[config.mk]
export PLATFORM = ihp-sg13g2
export DESIGN_NAME = pipe_ctrl_skid_stage
export DESIGN_NICKNAME = d
export VERILOG_FILES = /design/src/rtl/pipe_ctrl_skid_stage.sv
export SDC_FILE = /design/constraint.sdc
export NUM_CORES = 1
export LEC_CHECK = 0
export BUFFER_PORTS_ARGS = -buffer_cell sg13g2_buf_4
export CAP_MARGIN = 20
export CORE_MARGIN = 22
export CORE_UTILIZATION = 41
export DETAILED_ROUTE_END_ITERATION = 8
export SLEW_MARGIN = 20
export SYNTH_ARGS = -nofsm -noshare
export SYNTH_HDL_FRONTEND = slang
export SYNTH_SLANG_ARGS = --single-unit
[constraint.sdc]
create_clock -name clk_i -period 1.6 [get_ports clk_i]
set_clock_uncertainty 0.15 [all_clocks]
set_input_delay 0.08 -clock clk_i [delete_from_list [all_inputs] [get_ports clk_i]]
set_output_delay 0.08 -clock clk_i [all_outputs]
set_load 0.1 [all_outputs]
[src/rtl/pipe_ctrl_skid_stage.sv]
// Purpose : stage k -> k+1 control-bundle register with an N-entry skid buffer for hazard stalls.
// Latency : 1 cycle in RUN; queued bundles replay in order, one per cycle, once HOLD drops.
// Backpr. : hold_up_o = hold_i & skid full; a valid bundle arriving while full is dropped and sets ovf_o.
// Optional: define PIPE_CTRL_STATS_EN to add hold_cyc_o, a saturating count of held cycles.
module pipe_ctrl_skid_stage #(
   parameter int unsigned       CTRL_W     = 21,
   // {ALU=4'hF, SH=0, M=0, T=0, C=6'b100011}: the encoding downstream treats as "do nothing"
   parameter logic [CTRL_W-1:0] NOP_WORD   = {4'hF, 2'b00, 2'b00, 7'b0000000, 6'b100011},
   // legal range 1..16; occupancy is reported on a 5-bit port
   parameter int unsigned       SKID_DEPTH = 2
) (
   input  logic              clk_i,
   input  logic              rst_n_i,
   input  logic [CTRL_W-1:0] ctrl_in_i,
   input  logic              in_valid_i,
   input  logic              hold_i,
   input  logic              flush_i,
`ifdef PIPE_CTRL_STATS_EN
   output logic [15:0]       hold_cyc_o,
`endif
   output logic [CTRL_W-1:0] ctrl_out_o,
   output logic              out_valid_o,
   output logic              hold_up_o,
   output logic [4:0]        skid_cnt_o,
   output logic              ovf_o
);

   // Pointer width; a depth of 1 still needs a (constant-zero) 1-bit pointer.
   localparam int unsigned PTR_W   = (SKID_DEPTH > 1) ? $clog2(SKID_DEPTH) : 1;
   localparam logic [PTR_W-1:0] LAST_PTR = PTR_W'(SKID_DEPTH - 1);
   localparam logic [4:0]  DEPTH_C = 5'(SKID_DEPTH);

   // Operating mode is purely a view of (hold_i, occupancy); it carries no state of its own.
   typedef enum logic [1:0] {
      MODE_RUN   = 2'd0,   // nothing queued, not held: straight-through register
      MODE_HELD  = 2'd1,   // stall: NOP downstream, absorb valid inputs into the skid
      MODE_DRAIN = 2'd2    // not held but work queued: replay the oldest entry
   } mode_e;

   // Skid storage and circular-FIFO bookkeeping (pointers wrap at SKID_DEPTH, not at 2^PTR_W).
   logic [CTRL_W-1:0] skid_q [SKID_DEPTH];
   logic [PTR_W-1:0]  rd_q, rd_d;
   logic [PTR_W-1:0]  wr_q, wr_d;
   logic [4:0]        cnt_q, cnt_d;

   // Registered outputs.
   logic [CTRL_W-1:0] ctrl_out_q, ctrl_out_d;
   logic              out_valid_q, out_valid_d;
   logic              ovf_q, ovf_d;

   // Per-edge actions decided by the control process.
   logic              push;
   logic              pop;
   logic              skid_full;
   logic              skid_empty;
   mode_e             mode;

   // Wrap-around increment for the skid pointers.
   function automatic logic [PTR_W-1:0] ptr_inc(input logic [PTR_W-1:0] p);
      logic [PTR_W-1:0] r;
      if (p == LAST_PTR) begin
         r = '0;
      end else begin
         r = p + PTR_W'(1);
      end
      return r;
   endfunction

   assign skid_full  = (cnt_q == DEPTH_C);
   assign skid_empty = (cnt_q == 5'd0);

   // Derive the current mode from HOLD and occupancy.
   always_comb begin
      mode = MODE_RUN;
      if (hold_i) begin
         mode = MODE_HELD;
      end else if (!skid_empty) begin
         mode = MODE_DRAIN;
      end
   end

   // Next-state / output decision; FLUSH overrides every mode.
   always_comb begin
      ctrl_out_d  = NOP_WORD;
      out_valid_d = 1'b0;
      ovf_d       = ovf_q;
      push        = 1'b0;
      pop         = 1'b0;
      rd_d        = rd_q;
      wr_d        = wr_q;
      cnt_d       = cnt_q;

      if (flush_i) begin
         // Squash: queued work and the incoming bundle are discarded, OVF history survives.
         rd_d  = '0;
         wr_d  = '0;
         cnt_d = 5'd0;
      end else begin
         unique case (mode)
            MODE_HELD: begin
               // Downstream sees NOP; incoming ops are parked, or lost if upstream ignored HOLD_UP.
               if (in_valid_i) begin
                  if (skid_full) begin
                     ovf_d = 1'b1;
                  end else begin
                     push = 1'b1;
                  end
               end
            end
            MODE_DRAIN: begin
               // Oldest entry goes out first; a new op joins the tail on the same edge,
               // which is legal even when full because the pop frees a slot.
               ctrl_out_d  = skid_q[rd_q];
               out_valid_d = 1'b1;
               pop         = 1'b1;
               push        = in_valid_i;
            end
            default: begin
               // RUN: plain pipeline register; invalid cycles become NOP.
               if (in_valid_i) begin
                  ctrl_out_d  = ctrl_in_i;
                  out_valid_d = 1'b1;
               end
            end
         endcase

         if (push) begin
            wr_d = ptr_inc(wr_q);
         end
         if (pop) begin
            rd_d = ptr_inc(rd_q);
         end
         cnt_d = cnt_q + {4'd0, push} - {4'd0, pop};
      end
   end

   // Skid storage: only the slot at the write pointer changes, and only on a push.
   always_ff @(posedge clk_i or negedge rst_n_i) begin
      if (!rst_n_i) begin
         for (int i = 0; i < int'(SKID_DEPTH); i++) begin
            skid_q[i] <= NOP_WORD;
         end
      end else if (push && !flush_i) begin
         skid_q[wr_q] <= ctrl_in_i;
      end
   end

   // FIFO pointers and occupancy.
   always_ff @(posedge clk_i or negedge rst_n_i) begin
      if (!rst_n_i) begin
         rd_q  <= '0;
         wr_q  <= '0;
         cnt_q <= 5'd0;
      end else begin
         rd_q  <= rd_d;
         wr_q  <= wr_d;
         cnt_q <= cnt_d;
      end
   end

   // Output register and sticky overflow flag.
   always_ff @(posedge clk_i or negedge rst_n_i) begin
      if (!rst_n_i) begin
         ctrl_out_q  <= NOP_WORD;
         out_valid_q <= 1'b0;
         ovf_q       <= 1'b0;
      end else begin
         ctrl_out_q  <= ctrl_out_d;
         out_valid_q <= out_valid_d;
         ovf_q       <= ovf_d;
      end
   end

`ifdef PIPE_CTRL_STATS_EN
   logic [15:0] hold_cyc_q;

   // Saturating count of held edges; FLUSH does not clear it, only reset does.
   always_ff @(posedge clk_i or negedge rst_n_i) begin
      if (!rst_n_i) begin
         hold_cyc_q <= 16'd0;
      end else if (hold_i && (hold_cyc_q != 16'hFFFF)) begin
         hold_cyc_q <= hold_cyc_q + 16'd1;
      end
   end

   assign hold_cyc_o = hold_cyc_q;
`endif

   // Backpressure only matters while held: a draining stage always frees a slot each edge.
   assign hold_up_o   = hold_i & skid_full;
   assign ctrl_out_o  = ctrl_out_q;
   assign out_valid_o = out_valid_q;
   assign skid_cnt_o  = cnt_q;
   assign ovf_o       = ovf_q;

endmodule

==> impl_metrics.py, run 1 <==
metrics = {
    "die": {
        "core_mm2": 0.0142,
        "die_h_um": 165,
        "die-area_mm2": 0.0273,
        "well_tap_count": 0,
        "initial_utilization_pct": 42.4,
        "num_rows": 31,
        "ios": 55,
        "die_w_um": 165,
    },
    "grt": {
        "grt_pass1_vias": 2658,
        "grt_max_degree": 17,
        "gr-total-overflow": 0,
        "grt_pass1_wl_mm": 17.4,
        "track_usage_pct": 5.80,
        "antenna_found_initial": 0,
    },
    "yosys": {
        "syn_avg_cell_area_um2": 21.4,
        "synthSimpleGateAreaFrac_pct": 10.2,
        "synth_most_common_cell": "dfrbpq_1",
        "synth_common_cells": "dfrbpq_1 (72), mux2_1 (64), a21oi_1 (28), nand3_1 (26), nand2_1 (22)",
        "yosys_most_used_dff": "dfrbpq_1",
        "synth_top_area_share_pct": 58.6,
        "ys_types": 28,
        "synthMuxAreaShare_pct": 19.3,
        "yosys_warnings": 1,
        "yosysTopAreaCell": "dfrbpq_1",
        "synth_compound_area_share_pct": 5.76,
        "synth_area_leaders": "dfrbpq_1 (59%), mux2_1 (19%), a21oi_1 (4.2%), nand3_1 (3.9%), nand2_1 (2.7%)",
        "synth-seq-cells": 72,
        "ys_seq_area_share_pct": 58.6,
        "syn_area_mm2": 0.00602,
        "syn-instance-count": 281,
        "synth_xor_area_share_pct": 0.965,
        "synth_fp_nets": 307,
        "synth_comb_area_leader": "multiplexers",
    },
    "finish": {
        "n_antenna_cell": 0,
        "fillers": 727,
        "syn_to_final_growth_pct": 30.0,
        "layout-drive-gt1-share_pct": 20.1,
        "layoutNonFillerInstCount": 412,
        "num-nets-final": 432,
        "final_util_pct": 55.2,
    },
    "clock_network": {
        "cts.sinks": 72,
        "cts-root-buf": "buf_4",
        "numCtsBuffers": 17,
        "cts_max_level": 4,
        "cts_tree": "built",
        "clk_pin_slew_worst_paths_ps": 30,
        "clockBufferDepth": 2,
        "clk_latency_ps": 330,
    },
    "worst_setup_path": {
        "critPathKind": "reg -> out",
        "arrival_ps": 1240,
        "crit_required_ps": 1370,
        "start_kind": "flip-flop",
        "end_kind": "output pin",
        "path_max_fanout": 7,
    },
    "detailed_routing": {
        "vias": 2409,
        "drtPass1Iterations": 4,
        "drcViolationCount": 0,
        "wl_metal3_mm": 4.96,
        "post_drt_wl_per_cell_um": 26.7,
        "drtIter0Drc": 74,
        "wl_metal4_um": 133,
        "ant_nets": 0,
        "wl_metal2_mm": 5.93,
        "post_drt_via_cell_ratio": 5.85,
        "wl_mm": 11.0,
    },
    "placement": {
        "io_buffers": 54,
        "globalplace.congestion": 0.507,
        "place_hpwl_mm": 8.29,
        "placed_cells": 358,
        "post-place-ws_ps": 81.3,
    },
    "timing": {
        "finalSetupViolCount": 0,
        "worst_slew_pin_slew_ps": 343,
        "fin_crit_ps": 1470,
        "fmax_mhz": 680,
        "tns_ps": 0,
        "slew_headroom_pct": 86.3,
        "drv_slew": 0,
        "drv_fanout": 1,
        "post-route-period-util_pct": 91.9,
        "hold_viol": 0,
        "hold_ws_ps": 136,
        "rsz0062_at_grt": "false",
        "worst_slack_ps": 129,
    },
    "power": {
        "pwr_density_cell_mw_per_mm2": 746,
        "ir_worst_vdd_mv": 7.07,
        "cellLeakagePower_nw": 462,
    },
    "run_status": {
        "status": "complete, but fails checks",
        "failed_checks": "fanout limit",
    },
    "min_path": {
        "min_path_type": "reg -> reg",
    },
    "flow_run": {
        "maxCapViolations": 0,
    },
}
-- state kept, by name, summed over array words and instances, names as in the netlist --
signal	count
ctrl_out_o	21
rd_q	1
skid_cnt_o	5
out_valid_o	1
ovf_o	1
wr_q	1
skid_q	42
-- worst max-delay path: stages (launching register included) --
cell and delay, ps:
dfrbpq_1 230, nor4_2 200, buf_2 150, and3_2 160, buf_4 170
-- power by group --
group / internal (mW) / switching, mW
clock: 0.768 / 0.482
combinational: 0.617 / 0.618
sequential: 3.17 / 0.179
-- final timing paths --
check	cells past startpoint	from	to	slack (ps)
setup / recovery	4	skid_cnt_o[0]	hold_up_o	130
hold / removal	1	ovf_o	ovf_o	140
setup reg to reg	5	skid_cnt_o[0]	skid_q[34]	140
hold reg to reg	1	ovf_o	ovf_o	140
max in group asynchronous	4	rst_n_i	skid_q[13]	600
min in group asynchronous	3	rst_n_i	skid_q[16]	350
-- through the flow --
step                      cell area (um2)  total power [mW]
after CTS                            7780              5.85
after global routing                 7820              6.05
after global placement               6930              4.54
after detailed placement             6930              4.56
final                                7820              5.83
after floorplan                      6020              4.24
-- metal layers --
layer,share of wire [%],GRT usage [%]
Metal5,0,0
Metal4,1.2,0.0852
Metal3,45,9.54
Metal2,54,14.1
-- cell type report --
type                            instances  area, um2  area share [%]
Inverter                               15       81.6            1.04
Sequential cell                        72       3530            45.1
Clock inverter                          8       43.5           0.557
Multi-Input combinational cell        172       2180            27.9
Clock buffer                           17        392            5.01
Timing Repair Buffer                  128       1600            20.4
-- cells by family after synthesis --
logic type,count (synthesis)
muxes,64
buffers and inverters,37
xor gates and xnor gates,4
and+or+nand+nor,68
AOI/OAI and AO/OA,36
DFF,72
-- cell usage in the layout (no fill, tap or decap), types with 2 or more instances in the layout --
cell type / count
buf_8: 18
buf_2: 5
nand2_1: 22
a21o_1: 2
nor2_1: 5
or3_1: 2
nand2b_1: 2
o21ai_1: 3
inv_1: 23
xnor2_1: 2
a21oi_1: 28
dlygate4sd3_1: 25
xor2_1: 2
buf_4: 56
dfrbpq_1: 72
a221oi_1: 2
mux2_1: 64
nand3_1: 26
buf_1: 41
or2_1: 2
nor2b_1: 2
-- repair_timing --
action / 4_1_cts / 5_1_grt
hold buffers: 25 / 0
endpoints found under the hold margin: 75 / 0
setup buffers: 0 / 4
resized for setup: 0 / 4
setup endpoints to repair: 0 / 23
(Power assumes the default switching activity.)
==> inputs of run 2 (changes only) <==
--- a/config.mk
+++ b/config.mk
@@ -10,7 +10,8 @@
 export CORE_MARGIN = 22
 export CORE_UTILIZATION = 41
 export DETAILED_ROUTE_END_ITERATION = 8
-export SLEW_MARGIN = 20
+export SETUP_SLACK_MARGIN = 0.3
+export SLEW_MARGIN = 5
 export SYNTH_ARGS = -nofsm -noshare
 export SYNTH_HDL_FRONTEND = slang
 export SYNTH_SLANG_ARGS = --single-unit
==> impl_metrics.py, run 2 (synthesis gave the netlist of run 1 again) <==
metrics = {
    "die": {
        "ios": 55,
        "num_rows": 31,
        "die-area_mm2": 0.0273,
        "well_tap_count": 0,
        "die_w_um": 165,
        "die_h_um": 165,
        "initial_utilization_pct": 42.4,
        "core_mm2": 0.0142,
    },
    "worst_setup_path": {
        "path_max_fanout": 5,
        "reg2reg_depth": 7,
        "end_kind": "flip-flop",
        "critPathKind": "reg -> reg",
        "crit_required_ps": 1660,
        "arrival_ps": 1390,
        "cp_common_cell": "buf_2",
        "r2r-end": "skid_q[11]",
        "crit_slowest_cell": "dfrbpq_2",
        "cp_cell_sequence": "nor4_2 -> buf_2 -> buf_8 -> nand2_1 -> nand3_1 -> buf_2 -> mux2_1",
        "start_kind": "flip-flop",
        "r2r_start": "skid_cnt_o[2]",
        "max_stage_delay_ps": 190,
        "r2r_slack_ps": 270,
    },
    "run_status": {
        "failed_checks": "fanout limit",
        "status": "complete, but fails checks",
    },
    "timing": {
        "tns_ps": 0,
        "drv_fanout": 1,
        "worst_slack_ps": 273,
        "finalSetupViolCount": 0,
        "slew_headroom_pct": 89.5,
        "drv_slew": 0,
        "worst_slew_pin_slew_ps": 263,
        "fmax_mhz": 753,
        "rsz0062_at_grt": "true",
        "hold_viol": 0,
        "fin_crit_ps": 1330,
        "post-route-period-util_pct": 83.0,
    },
    "grt": {
        "grt_pass1_wl_mm": 18.2,
        "grt_pass1_vias": 2706,
        "grt_max_degree": 17,
        "gr-total-overflow": 0,
        "antenna_found_initial": 0,
        "track_usage_pct": 6.14,
    },
    "flow_run": {
        "maxCapViolations": 0,
    },
    "min_path": {
        "holdPathStages": 1,
        "min-delay-start": "ovf_o",
        "min_path_type": "reg -> reg",
        "min_to": "ovf_o",
    },
    "power": {
        "cellLeakagePower_nw": 443,
        "pwr_density_cell_mw_per_mm2": 739,
        "ir_worst_vdd_mv": 10.8,
    },
    "finish": {
        "largest_register_ffs": 42,
        "final_cell_mix": "dfrbpq_1 (67), mux2_1 (64), buf_4 (55)",
        "syn_to_final_growth_pct": 36.2,
        "layout-drive-gt1-share_pct": 22.5,
        "layout_commonest_cell": "dfrbpq_1",
        "n_antenna_cell": 0,
        "top_register": "skid_q",
        "num-nets-final": 448,
    },
    "clock_network": {
        "clockBufferDepth": 2,
        "clk_pin_slew_worst_paths_ps": 40,
        "clk_latency_ps": 340,
        "cts_tree": "built",
        "cts.sinks": 72,
        "cts_max_level": 4,
        "cts-root-buf": "buf_4",
        "numCtsBuffers": 17,
    },
    "placement": {
        "place_hpwl_mm": 8.34,
        "post-place-ws_ps": 120,
        "globalplace.congestion": 0.498,
        "io_buffers": 54,
    },
    "detailed_routing": {
        "post_drt_via_cell_ratio": 5.80,
        "wl_mm": 11.9,
        "wl_metal4_um": 334,
        "drcViolationCount": 0,
        "ant_nets": 0,
        "vias": 2525,
        "post_drt_wl_per_cell_um": 27.2,
        "drtIter0Drc": 120,
        "wl_metal3_mm": 5.07,
        "wl_metal2_mm": 6.45,
        "drtPass1Iterations": 4,
    },
}
-- run 2: changes by cell type in the layout (fill, tap and decap cells not counted) --
cell,change
buf_1,+12
buf_16,+2
buf_2,+2
buf_4,-1
buf_8,+7
dfrbpq_1,-5
dfrbpq_2,+5
dlygate4sd3_1,+1
-- run 2: per-layer routing --
| metal | GRT usage (%) | up-vias | part of all wire [%] |
|---|---|---|---|
| Metal5 | 0 | - | 0 |
| Metal3 | 9.58 | 54 | 43 |
| Metal4 | 0.136 | 0 | 2.8 |
| Metal1 | - | 1327 | - |
| Metal2 | 15.6 | 1144 | 54 |
-- run 2: worst max path at each step --
| stage | cells after the start | slack, ps | startpoint | end |
|---|---|---|---|---|
| after floorplan | 4 | 200 | skid_cnt_o[2] | ovf_o |
| after global placement | 5 | 170 | skid_cnt_o[0] | ctrl_out_o[9] |
| after detailed placement | 5 | 120 | skid_cnt_o[0] | ctrl_out_o[9] |
| after CTS | 7 | 290 | skid_cnt_o[4] | ctrl_out_o[9] |
| after global routing | 7 | 180 | skid_cnt_o[2] | skid_q[11] |
| final | 7 | 270 | skid_cnt_o[2] | skid_q[11] |
-- run 2: stage by stage --
stage / instances / power [mW] / cell area [um2] / hold WS (ps) / util (%)
after CTS: 426 / 5.99 / 7960 / 152 / 56.2
after global placement: 355 / 4.54 / 6900 / 123 / 48.7
final: 435 / 6.06 / 8190 / 147 / 57.8
after floorplan: 281 / 4.25 / 6070 / 27.0 / -
after detailed placement: 356 / 4.57 / 6910 / 124 / 48.7
after global routing: 435 / 6.29 / 8190 / 140 / 57.8
-- run 2: repair_timing --
item / 4_1_cts / 5_1_grt
cloned: 0 / 0
hold buffers: 26 / 0
setup endpoints to repair: 59 / 61
gates resized for setup: 7 / 20
setup buffers: 12 / 9
endpoints found under the hold margin: 72 / 0
pin swaps: 2 / 6
-- run 2: layout make-up --
class	count	area, um2
clock inverters	8	43.5
repair buffers	144	1910
flip-flops and latches	72	3540
inverters	15	81.6
multi-input cells	172	2180
clock buffers	24	443
fillers	731	5980
-- run 2: power breakdown --
group	switching [mW]	internal, mW
Clock	0.509	0.817
Sequential	0.182	3.17
Combinational	0.652	0.725
Total	1.34	4.71
-- run 2: worst max-delay path: cells and delay by family (launching register included) --
kind,cells,cell delay [ps]
buffers and inverters,3,370
AND/OR/NAND/NOR,3,320
multiplexers,1,170
flip-flops,1,190
==> inputs of run 3 (changes only) <==
==> constraint.sdc (replaced) <==
create_clock -name clk_i -period 1.33 [get_ports clk_i]
set_clock_uncertainty 0.15 [all_clocks]
set_input_delay 0.0665 -clock clk_i [delete_from_list [all_inputs] [get_ports clk_i]]
set_output_delay 0.0665 -clock clk_i [all_outputs]
set_load 0.1 [all_outputs]
==> impl_metrics.py, run 3 (synthesis gave the netlist of run 1 again) <==
metrics = {
    "clock_network": {
        "clk_latency_ps": 330,
        "cts_max_level": 4,
        "clk_pin_slew_worst_paths_ps": 30,
        "cts.sinks": 72,
        "clockBufferDepth": 2,
        "numCtsBuffers": 17,
        "cts-root-buf": "buf_4",
        "cts_tree": "built",
    },
    "worst_setup_path": {
        "arrival_ps": 1380,
        "end_kind": "flip-flop",
        "cp_common_cell": "buf_2",
        "cp_cell_sequence": "nor4_2 -> buf_1 -> buf_2 -> a21o_1 -> nor3_2 -> buf_2 -> buf_8 -> mux2_1",
        "start_kind": "flip-flop",
        "critPathKind": "reg -> reg",
        "crit_slowest_cell": "dfrbpq_2",
        "crit_required_ps": 1390,
        "max_stage_delay_ps": 190,
        "path_max_fanout": 8,
    },
    "grt": {
        "antenna_found_initial": 0,
        "gr-total-overflow": 0,
        "track_usage_pct": 6.33,
        "grt_pass1_vias": 2837,
        "grt_max_degree": 17,
        "grt_pass1_wl_mm": 18.8,
    },
    "finish": {
        "layout_commonest_cell": "dfrbpq_1",
        "syn_to_final_growth_pct": 45.4,
        "n_antenna_cell": 0,
        "num-nets-final": 464,
        "final_cell_mix": "dfrbpq_1 (67), mux2_1 (64), buf_4 (51)",
        "design_area_mm2": 0.00875,
        "layout-drive-gt1-share_pct": 35.3,
        "final_util_pct": 61.7,
        "fillers": 668,
        "layoutNonFillerInstCount": 451,
        "top_register": "skid_q",
        "largest_register_ffs": 42,
    },
    "placement": {
        "place_hpwl_mm": 8.41,
        "post-place-ws_ps": -38.3,
        "place_area_mm2": 0.00706,
        "placed_cells": 361,
        "io_buffers": 54,
        "globalplace.congestion": 0.486,
    },
    "detailed_routing": {
        "post_drt_via_cell_ratio": 5.82,
        "drtPass1Iterations": 4,
        "wl_metal2_mm": 7.16,
        "drcViolationCount": 0,
        "vias": 2627,
        "wl_mm": 12.5,
        "drtIter0Drc": 115,
        "post_drt_wl_per_cell_um": 27.8,
        "ant_nets": 0,
        "wl_metal4_um": 320,
        "wl_metal3_mm": 5.04,
    },
    "timing": {
        "hold_ws_ps": 21.1,
        "rsz0062_at_grt": "true",
        "drv_slew": 0,
        "fmax_mhz": 758,
        "worst_slew_pin_slew_ps": 262,
        "slew_headroom_pct": 89.5,
        "fin_crit_ps": 1320,
        "drv_fanout": 1,
        "tns_ps": 0,
        "post-route-period-util_pct": 99.2,
        "finalSetupViolCount": 0,
        "hold_viol": 0,
        "worst_slack_ps": 11.1,
    },
    "power": {
        "p_total_mw": 7.58,
        "pwr_density_cell_mw_per_mm2": 866,
        "cellLeakagePower_nw": 427,
        "ir_worst_vdd_mv": 11.4,
    },
    "die": {
        "initial_utilization_pct": 42.4,
        "ios": 55,
        "die-area_mm2": 0.0273,
        "well_tap_count": 0,
        "die_w_um": 165,
        "num_rows": 31,
        "die_h_um": 165,
        "core_mm2": 0.0142,
    },
    "run_status": {
        "status": "complete, but fails checks",
        "failed_checks": "fanout limit",
    },
    "min_path": {
        "min_path_type": "in -> reg",
    },
    "flow_run": {
        "maxCapViolations": 0,
    },
}
==> run 3: what timing repair did <==
item,CTS,global route
setup endpoints to repair,78,78
endpoints found under the hold margin,85,0
gates resized for setup,63,20
setup buffers,24,8
hold buffers,26,0
pin swaps,24,15
==> run 3: path summary, 6_finish.rpt <==
check                                   start             end  slack, ps  cells after the start
worst min-delay path               in_valid_i   skid_cnt_o[0]         20                      6
min in group asynchronous             rst_n_i      skid_q[36]         40                      2
max in group asynchronous             rst_n_i  ctrl_out_o[19]        560                      3
worst max-delay path            skid_cnt_o[0]      skid_q[27]         10                      8
worst min register to register          ovf_o           ovf_o        140                      1
worst max register to register  skid_cnt_o[0]      skid_q[27]         10                      8
==> run 3: final cells by class <==
cell class              instances  area, um2  area share, %
inverters                      15       81.6          0.933
clock buffers                  24        443           5.06
repair buffers                160       2300           26.3
multi-input cells             172       2350           26.8
clock inverters                 8       43.5          0.498
flip-flops and latches         72       3540           40.4
==> run 3: power by group <==
| group | switching (mW) | internal (mW) |
|---|---|---|
| logic | 0.910 | 1.05 |
| registers | 0.216 | 3.82 |
| clock network | 0.601 | 0.982 |
==> run 3: layer usage <==
layer / vias up / share of wire [%] / global-route usage [%]
Metal5: - / 0 / 0
Metal4: 0 / 2.6 / 0.187
Metal3: 56 / 40 / 9.75
Metal2: 1209 / 57 / 16.1
Metal1: 1362 / - / -
==> run 3: worst max-delay path, delay by kind of cell (launching register included) <==
kind	cells	cell delay, ps
flops	1	190
mux	1	140
simple gates	2	200
buf+inv	4	400
compound gates	1	130
